`config.mk`:
```
export PLATFORM = ihp-sg13g2
export DESIGN_NAME = srio_nwr_req_gen_flat
export DESIGN_NICKNAME = d
export VERILOG_FILES = /design/src/rtl/srio_nwr_req_gen_if.sv /design/src/rtl/srio_nwr_req_gen.sv /design/src/flat_wrapper.sv
export SDC_FILE = /design/constraint.sdc
export NUM_CORES = 1
export LEC_CHECK = 0
export ABC_AREA = 1
export BUFFER_PORTS_ARGS = -buffer_cell sg13g2_buf_2
export CORE_ASPECT_RATIO = 0.6
export CORE_MARGIN = 24
export CORE_UTILIZATION = 35
export DETAILED_ROUTE_END_ITERATION = 6
export GPL_TIMING_DRIVEN = 0
export SKIP_LAST_GASP = 1
export SLEW_MARGIN = 20
export SYNTH_ARGS = -nofsm -noshare
export SYNTH_HDL_FRONTEND = slang
export SYNTH_SLANG_ARGS = --single-unit
```
`constraint.sdc`:
```
create_clock -name clk -period 5.2 [get_ports clk]
set_input_delay 0.52 -clock clk [delete_from_list [all_inputs] [get_ports clk]]
set_output_delay 0.52 -clock clk [all_outputs]
set_load 0.005 [all_outputs]
```
`src/rtl/srio_nwr_req_gen_if.sv`:
```
// rtl/srio_nwr_req_gen_if.sv - payload-in and ireq-out stream bundle for srio_nwr_req_gen
interface srio_nwr_req_gen_if;
  logic [63:0] data_in;
  logic        data_valid_in;
  logic        data_first_in;
  logic [7:0]  data_keep_in;
  logic [15:0] data_len_in;
  logic        data_last_in;
  logic        data_ready_out;
  logic        ireq_tready;
  logic        ireq_tvalid;
  logic [63:0] ireq_tdata;
  logic [7:0]  ireq_tkeep;
  logic        ireq_tlast;

  // Environment side: feeds payload, accepts requests.
  modport master (
    output data_in, data_valid_in, data_first_in, data_keep_in, data_len_in, data_last_in,
    output ireq_tready,
    input  data_ready_out,
    input  ireq_tvalid, ireq_tdata, ireq_tkeep, ireq_tlast
  );

  // Request generator side.
  modport slave (
    input  data_in, data_valid_in, data_first_in, data_keep_in, data_len_in, data_last_in,
    input  ireq_tready,
    output data_ready_out,
    output ireq_tvalid, ireq_tdata, ireq_tkeep, ireq_tlast
  );
endinterface

```
`src/rtl/srio_nwr_req_gen.sv`:
```
// rtl/srio_nwr_req_gen.sv - splits a payload transfer into SRIO NWRITE packets (HELLO format)
module srio_nwr_req_gen #(
  parameter int MAX_BYTES = 256
) (
  input  logic               clk,
  input  logic               reset,
  input  logic [33:0]        base_addr,
  srio_nwr_req_gen_if.slave  bus,
  output logic               done_o,
  output logic               err_o
);
  localparam int          SEG_WORDS = MAX_BYTES / 8;
  localparam logic [13:0] SEG_W14   = 14'(SEG_WORDS);
  localparam logic [33:0] ADDR_STEP = 34'(MAX_BYTES);

  typedef enum logic [1:0] {S_IDLE, S_HDR, S_DATA, S_DONE} state_t;

  state_t      state_q, state_d;
  logic [13:0] words_left_q, words_left_d;
  logic [33:0] addr_q, addr_d;
  logic [7:0]  tid_q, tid_d;
  logic [5:0]  beat_cnt_q, beat_cnt_d;
  logic [63:0] hdr_q, hdr_d;
  logic        err_q, err_d;
  logic        first_beat_q, first_beat_d;

  logic        start, len_zero, hdr_hs, data_hs, seg_end, xfer_end;
  logic [13:0] len_words;
  logic        keep_unused;

  // Byte enables carry no information: NWRITE always moves whole dwords.
  assign keep_unused = &bus.data_keep_in;

  function automatic logic [5:0] seg_of(input logic [13:0] w);
    return (w > SEG_W14) ? 6'(SEG_WORDS) : w[5:0];
  endfunction

  function automatic logic [63:0] make_hdr(input logic [7:0] tid, input logic [13:0] w,
                                           input logic [33:0] addr);
    logic [7:0] size;
    size = 8'({seg_of(w), 3'b000} - 9'd1);
    return {tid, 4'h5, 4'h4, 2'b01, 1'b0, 1'b0, size, 2'b00, addr};
  endfunction

  assign len_words = 14'((17'(bus.data_len_in) + 17'd7) >> 3);
  assign len_zero  = (bus.data_len_in == 16'd0);
  assign start     = (state_q == S_IDLE) && bus.data_valid_in && bus.data_first_in;
  assign hdr_hs    = (state_q == S_HDR) && bus.ireq_tready;
  assign data_hs   = (state_q == S_DATA) && bus.data_valid_in && bus.ireq_tready;
  assign seg_end   = data_hs && (beat_cnt_q == 6'd1);
  assign xfer_end  = seg_end && (words_left_q == 14'd1);

  // State and datapath registers; reset abandons any partial packet.
  always_ff @(posedge clk or posedge reset) begin
    if (reset) begin
      state_q      <= S_IDLE;
      words_left_q <= '0;
      addr_q       <= '0;
      tid_q        <= '0;
      beat_cnt_q   <= '0;
      hdr_q        <= '0;
      err_q        <= 1'b0;
      first_beat_q <= 1'b0;
    end else begin
      state_q      <= state_d;
      words_left_q <= words_left_d;
      addr_q       <= addr_d;
      tid_q        <= tid_d;
      beat_cnt_q   <= beat_cnt_d;
      hdr_q        <= hdr_d;
      err_q        <= err_d;
      first_beat_q <= first_beat_d;
    end
  end

  // Next-state: sizing comes only from the latched length, never from data_last_in.
  always_comb begin
    state_d = state_q;
    case (state_q)
      S_IDLE:  if (start && !len_zero) state_d = S_HDR;
      S_HDR:   if (bus.ireq_tready) state_d = S_DATA;
      S_DATA:  if (seg_end) state_d = xfer_end ? S_DONE : S_HDR;
      default: state_d = S_IDLE;
    endcase
  end

  // Counters, address/tid advance, header build and framing-error tracking.
  always_comb begin
    words_left_d = words_left_q;
    addr_d       = addr_q;
    tid_d        = tid_q;
    beat_cnt_d   = beat_cnt_q;
    hdr_d        = hdr_q;
    err_d        = err_q;
    first_beat_d = first_beat_q;
    if (start) begin
      err_d = len_zero;
      if (!len_zero) begin
        words_left_d = len_words;
        addr_d       = base_addr;
        first_beat_d = 1'b1;
        hdr_d        = make_hdr(tid_q, len_words, base_addr);
      end
    end
    if (hdr_hs) beat_cnt_d = seg_of(words_left_q);
    if (data_hs) begin
      beat_cnt_d   = beat_cnt_q - 6'd1;
      words_left_d = words_left_q - 14'd1;
      first_beat_d = 1'b0;
      if (bus.data_last_in && (words_left_q != 14'd1)) err_d = 1'b1;
      if (!bus.data_last_in && (words_left_q == 14'd1)) err_d = 1'b1;
      if (bus.data_first_in && !first_beat_q) err_d = 1'b1;
      if (seg_end && !xfer_end) begin
        addr_d = addr_q + ADDR_STEP;
        tid_d  = tid_q + 8'd1;
        hdr_d  = make_hdr(tid_q + 8'd1, words_left_q - 14'd1, addr_q + ADDR_STEP);
      end
    end
    if (state_q == S_DONE) tid_d = tid_q + 8'd1;
  end

  // Outputs: registered header in HDR, zero-latency pass-through in DATA.
  always_comb begin
    bus.ireq_tvalid    = 1'b0;
    bus.ireq_tdata     = '0;
    bus.ireq_tlast     = 1'b0;
    bus.ireq_tkeep     = 8'hFF;
    bus.data_ready_out = 1'b0;
    done_o             = 1'b0;
    case (state_q)
      S_IDLE: bus.data_ready_out = start && len_zero && !reset;
      S_HDR: begin
        bus.ireq_tvalid = 1'b1;
        bus.ireq_tdata  = hdr_q;
      end
      S_DATA: begin
        bus.ireq_tvalid    = bus.data_valid_in;
        bus.ireq_tdata     = bus.data_in;
        bus.ireq_tlast     = (beat_cnt_q == 6'd1);
        bus.data_ready_out = bus.ireq_tready;
      end
      default: done_o = 1'b1;
    endcase
  end

  assign err_o = err_q;
endmodule

```
`src/flat_wrapper.sv`:
```
// flat-port wrapper written by rule: the top's interface ports become plain ports
module srio_nwr_req_gen_flat 
#(
  parameter int MAX_BYTES = 256
)
  (clk, reset, base_addr, done_o, err_o, bus_data_in, bus_data_valid_in, bus_data_first_in, bus_data_keep_in, bus_data_len_in, bus_data_last_in, bus_ireq_tready, bus_data_ready_out, bus_ireq_tvalid, bus_ireq_tdata, bus_ireq_tkeep, bus_ireq_tlast);
  srio_nwr_req_gen_if bus_i ();
  input  logic clk;
  input  logic reset;
  input  logic [33:0] base_addr;
  output logic done_o;
  output logic err_o;
  input wire logic [$bits(bus_i.data_in)-1:0] bus_data_in;
  input wire logic [$bits(bus_i.data_valid_in)-1:0] bus_data_valid_in;
  input wire logic [$bits(bus_i.data_first_in)-1:0] bus_data_first_in;
  input wire logic [$bits(bus_i.data_keep_in)-1:0] bus_data_keep_in;
  input wire logic [$bits(bus_i.data_len_in)-1:0] bus_data_len_in;
  input wire logic [$bits(bus_i.data_last_in)-1:0] bus_data_last_in;
  input wire logic [$bits(bus_i.ireq_tready)-1:0] bus_ireq_tready;
  output wire logic [$bits(bus_i.data_ready_out)-1:0] bus_data_ready_out;
  output wire logic [$bits(bus_i.ireq_tvalid)-1:0] bus_ireq_tvalid;
  output wire logic [$bits(bus_i.ireq_tdata)-1:0] bus_ireq_tdata;
  output wire logic [$bits(bus_i.ireq_tkeep)-1:0] bus_ireq_tkeep;
  output wire logic [$bits(bus_i.ireq_tlast)-1:0] bus_ireq_tlast;
  assign bus_i.data_in = bus_data_in;
  assign bus_i.data_valid_in = bus_data_valid_in;
  assign bus_i.data_first_in = bus_data_first_in;
  assign bus_i.data_keep_in = bus_data_keep_in;
  assign bus_i.data_len_in = bus_data_len_in;
  assign bus_i.data_last_in = bus_data_last_in;
  assign bus_i.ireq_tready = bus_ireq_tready;
  assign bus_data_ready_out = bus_i.data_ready_out;
  assign bus_ireq_tvalid = bus_i.ireq_tvalid;
  assign bus_ireq_tdata = bus_i.ireq_tdata;
  assign bus_ireq_tkeep = bus_i.ireq_tkeep;
  assign bus_ireq_tlast = bus_i.ireq_tlast;
  srio_nwr_req_gen #(.MAX_BYTES(MAX_BYTES)) u_core (.clk(clk), .reset(reset), .base_addr(base_addr), .bus(bus_i), .done_o(done_o), .err_o(err_o));
endmodule
```
==> run metrics, run 1 <==
Period Utilization, post-route 54.1%; std cell rows 37; Total Neg Setup Slack 0 ns; max-fanout violation count 1; Primary FF master, synth sg13g2_dfrbpq_1; Synth-to-Final Area Change 30.3%; CTS Root Buffer Type sg13g2_buf_8; cell with the largest stage delay on the worst path sg13g2_buf_1; total chip power 4.11 mW; number of warnings printed during yosys synthesis 1; r2r startpoint u_core.state_q[1]; number of library cell types mapped by synthesis 32; startpoint type of the worst setup path flip-flop; status complete, but fails checks; post_cts resized 0; worst setup path startpoint u_core.state_q[1]; setup repair after global routing missed its margin no; quantity of I/O buffers inserted on ports 188; critical path cell sequence inv_1 > nor2_2 > inv_1 > nor2b_1 > inv_1 > nor2_1 > buf_2 > buf_1 > inv_4 > buf_1 > nor2_1 > inv_1 > nor2_2 > buf_4 > buf_1 > inv_4 > buf_1 > nand2_1 > buf_2 > buf_1 > nand2_1 > o21ai_1; leak pwr 1210 nW; arrival time of the worst setup path just over 3 ns; clock tree sinks between 100 and 150; worst hold-check path type flip-flop to flip-flop; clock-pin slew on the worst setup and hold paths 0.02 ns; height of the chip 193 um; setup fix buffers added after clock tree synthesis 0; worst vdd ir 2.97 mV; post-synthesis instance area 12300 sq um; routed vias/inst 5.60; type of destination of the critical path flip-flop; Post-route DRC 0; net count reported at finish 1354; detail-routed net length per standard cell between 20 and 30 um; clock skew 0.00690 ns; delay of the slowest cell on the worst path 0.21 ns; failing checks max-fanout violations; area inside the core boundary around 34000 sq um; wire length of the first global-routing pass around 53000 um; min setup slack post-route 2.39 ns; startpoint of the tightest hold check path u_core.hdr_q[48]; largest net degree at the start of global routing 17; Gate Count Post-Synth 920; hold buffer count at cts 0; final wirelength 36100 um; Final setup viols 0; routability-driven placement congestion ratio 0.606; H-tree depth 5; final slew viol count 0; clock latency at the later pin of the worst-skew pair 0.36 ns; starting utilization of the core area between 30% and 40%; critical path data required time 5.42 ns; final period demand of the worst path 2.81 ns; commonest cells after routing, fill and taps aside sg13g2_nand2_1, sg13g2_buf_2, sg13g2_inv_1; vias in the first global route 7395; I/O pin count ~200; register-to-register setup slack 2.39 ns; width of the die a little under 300 um; tap cell instance count 0; sequential element share of the synthesized area 47.2%; number of register bits inferred by synthesis 119; # placed instances about 1200; clock tree from TritonCTS built; ratio of cells with drive above 1 in the final layout between 20% and 30%; Post-Synthesis Mean Instance Area 13.4 sq um; most frequent cell on the critical path sg13g2_buf_1; Setup Slack @ Placement approximately 2.2 ns; Overflow after GRT 0; Max Buffers Root-to-Sink 3; initial antenna violation count 0; area fraction of the dominant cell type after synthesis 47.2%; CP delay by family, top buffers and inverters; diodes inserted 0; maximum fanout along the worst path 8; total power per unit cell area 255 nW/um^2; fin cells approximately 1200; count of final hold-check violations 0; detailed placer's ending HPWL 29700 um; most area-consuming cells after synthesis sg13g2_dfrbpq_1, sg13g2_nand2_1, sg13g2_o21ai_1, sg13g2_inv_1, sg13g2_nand3_1; Filler Cell Count about 2100; 1st-pass router iterations 4; full die area roughly 56000 sq um; max-cap viol count 0; buffering stage count on the worst path with inverters included 14; crit path kind flip-flop to flip-flop; number of violations reported at the end of detailed-routing iteration 0 around 250; biggest area consumer among synthesized cells sg13g2_dfrbpq_1; via count roughly 6900; most frequent standard cell in the layout excluding fill and tap cells sg13g2_nand2_1; maximum achievable frequency 356 MHz; GRT Util Overall 8.35%; pin slew with the least headroom to its limit around 0.40 ns; Num CTS Buffers 49; post-route antenna net violation count 0; worst-case headroom to the max-slew limit 84.1%
final cells by class:
| cell class | count | area [sq um] | share of cell area (%) |
|---|---|---|---|
| clock inverters | 9 | 49.0 | 0.304 |
| multi-input cells | 598 | 5280 | 32.8 |
| repair buffers | 248 | 2140 | 13.3 |
| inverters | 154 | 851 | 5.29 |
| flip-flops and latches | 119 | 5830 | 36.2 |
| tie cells | 8 | 58.1 | 0.361 |
| clock buffers | 49 | 1500 | 9.35 |
| plain buffers | 48 | 381 | 2.37 |
stage by stage:
stage / util [%] / hold slack [ns] / area [sq um]
CTS: 47.5 / 0.277 / 16100
finish: 47.5 / 0.279 / 16100
global route: 47.5 / 0.293 / 16100
floorplan: - / 0.256 / 12400
detailed placement: 42.9 / 0.268 / 14500
global placement: 41.6 / 0.268 / 14100
sequential cells by signal, indices dropped and copies added, names as in the netlist:
signal	count
u_core.hdr_q	53
u_core.first_beat_q	1
u_core.addr_q	34
u_core.beat_cnt_q	6
u_core.err_o	1
u_core.tid_q	8
u_core.state_q	2
u_core.words_left_q	14
synthesized netlist by cell type (2+ instances only):
library cell and count:
sg13g2_a21o_1 3, sg13g2_a21oi_1 26, sg13g2_a221oi_1 2, sg13g2_a22oi_1 38, sg13g2_and2_1 4, sg13g2_buf_1 39, sg13g2_buf_2 6, sg13g2_buf_4 3
sg13g2_dfrbpq_1 119, sg13g2_inv_1 151, sg13g2_inv_4 2, sg13g2_mux2_1 2, sg13g2_nand2_1 202, sg13g2_nand2b_1 10, sg13g2_nand2b_2 2, sg13g2_nand3_1 53
sg13g2_nand3b_1 3, sg13g2_nand4_1 11, sg13g2_nor2_1 61, sg13g2_nor2_2 3, sg13g2_nor2b_1 5, sg13g2_nor3_1 21, sg13g2_nor3_2 3, sg13g2_nor4_1 4
sg13g2_o21ai_1 118, sg13g2_xnor2_1 22, sg13g2_xor2_1 2
kinds of logic (layout without fill, tap and decap cells):
logic type	Yosys count	count (layout)	synth area share (%)
AND/OR/NAND/NOR	385	385	25.2
buffers and inverters	202	508	9.98
AO/OA/AOI/OAI	187	187	14.5
flip-flops	119	119	47.2
XOR/XNOR	24	24	2.82
multiplexers	2	2	0.294
other	1	8	0.0588
worst paths after layout:
| check | to | cells after the start |
|---|---|---|
| min reg2reg | u_core.hdr_q[48] | 2 |
| min in group asynchronous | u_core.hdr_q[26] | 4 |
| min | u_core.hdr_q[48] | 2 |
| max | u_core.tid_q[2] | 22 |
| max in group asynchronous | u_core.hdr_q[60] | 5 |
| max reg2reg | u_core.tid_q[2] | 22 |
worst reg2reg max path, stage by stage, from the launching register on:
cell and delay [ns]:
sg13g2_dfrbpq_1 0.19, sg13g2_inv_1 0.07, sg13g2_nor2_2 0.07, sg13g2_inv_1 0.08, sg13g2_nor2b_1 0.07, sg13g2_inv_1 0.10
sg13g2_nor2_1 0.07, sg13g2_buf_2 0.09, sg13g2_buf_1 0.21, sg13g2_inv_4 0.05, sg13g2_buf_1 0.15, sg13g2_nor2_1 0.14
sg13g2_inv_1 0.07, sg13g2_nor2_2 0.09, sg13g2_buf_4 0.12, sg13g2_buf_1 0.21, sg13g2_inv_4 0.07, sg13g2_buf_1 0.21
sg13g2_nand2_1 0.18, sg13g2_buf_2 0.13, sg13g2_buf_1 0.17, sg13g2_nand2_1 0.09, sg13g2_o21ai_1 0.05
where the power goes:
group / switching [mW] / internal (mW)
Sequential: 0.120 / 1.65
Clock: 0.369 / 0.915
Combinational: 0.639 / 0.417
Total: 1.13 / 2.98
routing by layer:
| metal | share of wire, % | global-route usage, % | vias up | wire, um |
|---|---|---|---|---|
| Metal1 | - | - | 3664 | - |
| Metal2 | 42 | 16.0 | 3166 | 15200 |
| Metal3 | 56 | 17.1 | 76 | 20300 |
| Metal4 | 1.5 | 0 | 0 | 541 |
| Metal5 | 0 | 0 | - | 0 |
(Power assumes the default switching activity.)
==> run 2, diff against run 1 <==
Clock period 5.2 ns to 2.6 ns, I/O delays scaled along.
==> run 2 against run 1 <==
The flow still finishes with violations (max-fanout violations). Clock-buffer cell count stayed put. Sequential share of layout area is 0.061 points lower. Register-to-register slack worse by 2.1 ns. Via count is 0.80% higher. Largest cell class unchanged. Clock skew is 0.0014 ns higher. Sequential cell count stayed put. First-iteration DRC count is 2.4% lower. Final area is 0.17% higher. Utilization is 0.080 points higher. Critical path type unchanged. Critical endpoint is now u_core.hdr_q[40]. Largest power group unchanged.
==> run metrics, run 2 (synthesized netlist as in run 1, its figures left out) <==
status complete, but fails checks; failing checks max-fanout violations; startpoint of the tightest hold check path base_addr[11]; worst hold margin 0.0677 ns (-0.211 ns); critical path data required time 2.85 ns (-2.57 ns); number of flip-flops under the largest register name 53 (unchanged); clock tree sinks 119 (unchanged); leak pwr 1200 nW (-0.26%); width of the die 290 um (unchanged); internal power contribution 5.97 mW (+100%); net count reported at finish 1355 (+0.074%); CP delay by family, top buffers and inverters; height of the chip 193 um (unchanged); routability-driven placement congestion ratio 0.606 (about the same); setup repair after global routing missed its margin no; critical path cell sequence inv_1 > nor2_2 > inv_1 > nor2b_1 > inv_1 > nor2_1 > buf_2 > buf_2 > inv_4 > buf_2 > nor2_2 > inv_1 > nor2_2 > buf_4 > buf_2 > inv_4 > buf_2 > buf_2 > buf_2 > nor3_1 > nor3_1; via count 6961 (+0.80%); std cell rows 37 (unchanged); Largest Register u_core.hdr_q; total power per unit cell area 510 nW/um^2 (+100%); clock network power share 31.4% (about the same); H-tree depth 5 (unchanged); worst setup path startpoint u_core.state_q[1]; detailed placer's ending HPWL 29500 um (-0.49%); buffering stage count on the worst path with inverters included 14 (unchanged); clock tree from TritonCTS built; post-route antenna net violation count 0 (unchanged); starting utilization of the core area 36.4% (unchanged); r2r startpoint u_core.state_q[1]; Post-route DRC 0 (unchanged); delay of the slowest cell on the worst path 0.19 ns (-0.02 ns); wire length of the first global-routing pass 52700 um (+0.17%); commonest cells after routing, fill and taps aside sg13g2_nand2_1, sg13g2_buf_2, sg13g2_inv_1; Total Neg Setup Slack 0 ns (unchanged); most frequent cell on the critical path sg13g2_buf_2; tap cell instance count 0 (unchanged); share of total power in combinational logic 25.6% (about the same); max-cap viol count 0 (unchanged); Period Utilization, post-route 90.4% (+36 points); count of final hold-check violations 0 (unchanged); largest net degree at the start of global routing 17 (unchanged); GRT Util Overall 8.43% (+0.082 points); ratio of cells with drive above 1 in the final layout 21.7% (+0.71 points); hold buffer count at cts 0 (unchanged); worst vdd ir 6.32 mV (+110%); type of destination of the critical path flip-flop; worst hold-check path type primary input to flip-flop; CTS Root Buffer Type sg13g2_buf_8; maximum achievable frequency 425 MHz (+20%); sequential fraction of design power 43.0% (about the same); clock latency at the later pin of the worst-skew pair 0.37 ns (about the same); number of violations reported at the end of detailed-routing iteration 0 242 (-2.4%); arrival time of the worst setup path 2.60 ns (-0.43 ns); crit path kind flip-flop to flip-flop; full die area 56200 sq um (unchanged); area inside the core boundary 33900 sq um (unchanged); Overflow after GRT 0 (unchanged); Synth-to-Final Area Change 30.5%; final period demand of the worst path 2.35 ns (-0.461 ns); worst-case headroom to the max-slew limit 83.2% (-0.94 points); registers with the most flip-flops u_core.hdr_q (53), u_core.addr_q (34), u_core.words_left_q (14); Final setup viols 0 (unchanged); detail-routed net length per standard cell 29.3 um (about the same); routed vias/inst 5.64 (+0.71%); vias in the first global route 7396 (+0.014%); maximum fanout along the worst path 8 (unchanged); clock skew 0.00830 ns (+0.00140 ns); proportion of total power due to net switching 27.5% (+0.043 points); Max Buffers Root-to-Sink 3 (unchanged); startpoint type of the worst setup path flip-flop; initial antenna violation count 0 (unchanged); cell with the largest stage delay on the worst path sg13g2_dfrbpq_1; 1st-pass router iterations 4 (unchanged); clock-pin slew on the worst setup and hold paths 0.03 ns (about the same); I/O pin count 205 (unchanged); diodes inserted 0 (unchanged); final slew viol count 0 (unchanged); most frequent standard cell in the layout excluding fill and tap cells sg13g2_nand2_1; pin slew with the least headroom to its limit 0.422 ns (+0.0236 ns); final wirelength 36100 um (+0.15%); Num CTS Buffers 49 (unchanged); quantity of I/O buffers inserted on ports 188 (unchanged); max-fanout violation count 1 (unchanged); Net Sw Power 2.26 mW (+100%)
run 2: final cells by class:
type | count | area [sq um]
flip-flops and latches | 119 | 5830
repair buffers | 249 | 2160
multi-input cells | 598 | 5290
clock buffers | 49 | 1500
fillers | 2083 | 17800
clock inverters | 9 | 49.0
tie cells | 8 | 58.1
plain buffers | 48 | 381
inverters | 154 | 853
run 2: power by group through the flow:
stage | Sequential [mW] | Combinational, mW | Clock, mW
floorplan | 3.49 | 1.19 | 0
global placement | 3.55 | 1.96 | 0
detailed placement | 3.55 | 2.09 | 0
CTS | 3.54 | 2.11 | 2.59
global route | 3.58 | 2.36 | 2.69
finish | 3.54 | 2.10 | 2.58
run 2: metrics by stage:
step	cell area [sq um]	cells	total power, mW	worst slack (ns)	utilization [%]
after floorplan	12400	927	4.68	0.916	-
after global placement	14100	1115	5.51	0.290	41.6
after detailed placement	14500	1176	5.65	-0.128	42.9
after CTS	16100	1234	8.24	0.0706	47.5
after global routing	16100	1234	8.63	0.0490	47.6
final	16100	1234	8.23	0.249	47.6
run 2: worst paths after layout:
path / to / slack [ns] / cells past startpoint
hold / removal: u_core.addr_q[11] / 0.07 / 3
setup / recovery: u_core.hdr_q[40] / 0.25 / 21
max in group asynchronous: u_core.hdr_q[59] / 1.74 / 5
setup reg to reg: u_core.hdr_q[40] / 0.25 / 21
min in group asynchronous: u_core.hdr_q[38] / 0.31 / 3
hold reg to reg: u_core.hdr_q[53] / 0.28 / 2
run 2: worst reg2reg max path: cells and delay by family (launching register included):
| family | cells | stage delay [ns] |
|---|---|---|
| flops | 1 | 0.19 |
| simple gates | 7 | 0.58 |
| buf+inv | 14 | 1.46 |
run 2: per-layer routing:
| layer | part of all wire [%] | GRT usage, % | wire, um | up-vias |
|---|---|---|---|---|
| Metal1 | - | - | - | 3670 |
| Metal2 | 42 | 16.5 | 15300 | 3185 |
| Metal3 | 56 | 17.0 | 20200 | 102 |
| Metal4 | 1.8 | 0.0706 | 656 | 4 |
| Metal5 | 0.0083 | 0 | 3 | - |
run 2: repair_timing:
action | 4_1_cts | 5_1_grt
endpoints found under the hold margin | 0 | 0
gates resized for setup | 3 | 5
setup buffers | 0 | 0
endpoints found under the setup margin | 10 | 23
==> run 3, diff against run 2 <==
==> constraint.sdc (replaced) <==
create_clock -name clk -period 2.6 [get_ports clk]
set_input_delay 0.52 -clock clk [delete_from_list [all_inputs] [get_ports clk]]
set_output_delay 0.52 -clock clk [all_outputs]
set_load 0.005 [all_outputs]
==> run 3 against run 2 <==
The run still ends with max-fanout violations unresolved. Final area hardly changed. Critical path depth did not move. Sequential power barely moved. Wire length about the same. Utilization about the same. Register-to-register slack hardly changed. Combinational power is essentially flat. Worst setup slack better by 0.0081 ns. Via count is 0.46% lower. Critical path type unchanged. Largest power group unchanged.
==> run metrics, run 3 (synthesized netlist as in run 1, its figures left out) <==
setup repair after global routing missed its margin no; proportion of total power due to net switching 27.5% (about the same); wire length of the first global-routing pass 52700 um (unchanged); post-route cell area 16100 sq um (about the same); total chip power 8.23 mW (about the same); DP Area 14500 sq um (unchanged); full die area 56200 sq um (unchanged); max-cap viol count 0 (unchanged); ratio of cells with drive above 1 in the final layout 21.9% (+0.16 points); Synth-to-Final Area Change 30.6% (about the same); clock network power share 31.4% (about the same); clock latency at the later pin of the worst-skew pair 0.37 ns (about the same); Total Neg Setup Slack 0 ns (unchanged); Metal2 routed wirelength after detailed routing 15400 um (+0.58%); area inside the core boundary 33900 sq um (unchanged); routability-driven placement congestion ratio 0.606 (unchanged); worst vdd ir 6.34 mV (+0.33%); pin slew with the least headroom to its limit 0.329 ns (-0.0932 ns); 1st-pass router iterations 4 (unchanged); count of cells along the worst hold path 2 (-1); post-layout utilization of the core 47.6% (about the same); CTS Root Buffer Type sg13g2_buf_8; startpoint of the tightest hold check path u_core.hdr_q[53]; status complete, but fails checks; H-tree depth 5 (unchanged); maximum fanout along the worst path 8 (unchanged); most frequent standard cell in the layout excluding fill and tap cells sg13g2_buf_2; routed vias/inst 5.62 (-0.46%); number of flip-flops under the largest register name 53 (unchanged); type of destination of the critical path flip-flop; maximum achievable frequency 427 MHz (+0.35%); worst hold margin 0.280 ns (+0.212 ns); cell with the largest stage delay on the worst path sg13g2_dfrbpq_1; number of cells traversed by the worst register-to-register path 21 (unchanged); critical path data required time 2.84 ns (about the same); # placed instances 1176 (unchanged); post_cts resized 3 (unchanged); worst hold-check path type flip-flop to flip-flop; setup fix buffers added after clock tree synthesis 0 (unchanged); clock-pin slew on the worst setup and hold paths 0.02 ns (about the same); final slew viol count 0 (unchanged); starting utilization of the core area 36.4% (unchanged); startpoint type of the worst setup path flip-flop; via count 6929 (-0.46%); crit path kind flip-flop to flip-flop; final wirelength 36100 um (about the same); worst reg2reg path endpoint u_core.hdr_q[41]; I/O pin count 205 (unchanged); Net Sw Power 2.26 mW (about the same); width of the die 290 um (unchanged); fin cells 1234 (unchanged); GRT Util Overall 8.43% (unchanged); most frequent cell on the critical path sg13g2_buf_2; quantity of I/O buffers inserted on ports 188 (unchanged); arrival time of the worst setup path 2.59 ns (about the same); hold buffer count at cts 0 (unchanged); initial antenna violation count 0 (unchanged); clock tree from TritonCTS built; end point of the worst hold path u_core.hdr_q[53]; height of the chip 193 um (unchanged); Post-route DRC 0 (unchanged); Setup Slack @ Placement -0.358 ns (-0.229 ns); vias in the first global route 7396 (unchanged); post-route antenna net violation count 0 (unchanged); detail-routed net length per standard cell 29.3 um (about the same); Num CTS Buffers 49 (unchanged); leak pwr 1200 nW (about the same); count of final hold-check violations 0 (unchanged); net count reported at finish 1355 (unchanged); r2r startpoint u_core.state_q[1]; share of total power in combinational logic 25.6% (about the same); number of violations reported at the end of detailed-routing iteration 0 285 (+18%); Largest Register u_core.hdr_q; registers with the most flip-flops u_core.hdr_q (53), u_core.addr_q (34), u_core.words_left_q (14); Metal3 WL post-DR 20200 um (about the same); commonest cells after routing, fill and taps aside sg13g2_buf_2, sg13g2_nand2_1, sg13g2_inv_1; max-fanout violation count 1 (unchanged); failing checks max-fanout violations; Final setup viols 0 (unchanged); min setup slack post-route 0.257 ns (+0.00809 ns); total power per unit cell area 510 nW/um^2 (about the same); largest net degree at the start of global routing 17 (unchanged); clock skew 0.00829 ns (-0.0000149 ns); delay of the slowest cell on the worst path 0.19 ns (about the same); diodes inserted 0 (unchanged); tap cell instance count 0 (unchanged); Period Utilization, post-route 90.1% (-0.31 points); std cell rows 37 (unchanged); Overflow after GRT 0 (unchanged); Max Buffers Root-to-Sink 3 (unchanged); internal power contribution 5.97 mW (about the same); detailed placer's ending HPWL 29500 um (unchanged); sum of Metal4 wire segment lengths after detailed routing 545 um (-17%); register-to-register setup slack 0.26 ns (about the same); sequential fraction of design power 43.0% (about the same); final period demand of the worst path 2.34 ns (-0.00809 ns); clock tree sinks 119 (unchanged); critical path cell sequence inv_1 > nor2_2 > inv_1 > nor2b_1 > inv_1 > nor2_1 > buf_2 > buf_2 > inv_4 > buf_2 > nor2_2 > inv_1 > nor2_2 > buf_4 > buf_2 > inv_4 > buf_2 > buf_2 > buf_2 > nor3_1 > nor3_1; worst-case headroom to the max-slew limit 86.9% (+3.7 points)
run 3: cell count changes in the layout (fill, tap and decap cells not counted):
| cell | before | now |
|---|---|---|
| sg13g2_buf_1 | 94 | 92 |
| sg13g2_buf_2 | 200 | 202 |
run 3: worst max-delay path by stage:
stage / startpoint / endpoint / slack (ns) / cells past startpoint
after floorplan: reset / bus_data_ready_out / 0.40 / 3
after global placement: reset / bus_data_ready_out / -0.23 / 5
after detailed placement: bus_data_valid_in / u_core.tid_q[2] / -0.36 / 20
after CTS: u_core.state_q[1] / u_core.hdr_q[41] / 0.07 / 21
after global routing: u_core.state_q[1] / u_core.hdr_q[41] / 0.05 / 21
final: u_core.state_q[1] / u_core.hdr_q[41] / 0.26 / 21
run 3: power by group through the flow:
stage | combinational [mW] | sequential, mW | clock (mW)
after detailed placement | 2.09 | 3.55 | 0
after global routing | 2.36 | 3.58 | 2.69
after floorplan | 1.19 | 3.49 | 0
final | 2.11 | 3.54 | 2.58
after CTS | 2.11 | 3.54 | 2.59
after global placement | 1.96 | 3.55 | 0
run 3: worst max-delay path: cells and delay by family, from the launching register on:
family	cells	cell delay (ns)
flip-flops	1	0.19
buffers and inverters	14	1.45
AND/OR/NAND/NOR	7	0.57
run 3: metal layers:
layer	track usage (%)	vias to the layer above	part of all wire, %
Metal5	0	-	0
Metal4	0.0706	0	1.5
Metal3	17.0	87	56
Metal2	16.5	3171	43
Metal1	-	3671	-
run 3: final cells by class:
class / instances / area, sq um
clock inverter: 9 / 49.0
inverter: 154 / 853
multi-input combinational: 598 / 5290
clock buffer: 49 / 1500
timing repair buffer: 249 / 2160
buffer: 48 / 381
sequential: 119 / 5830
tie: 8 / 58.1
fill: 2083 / 17800
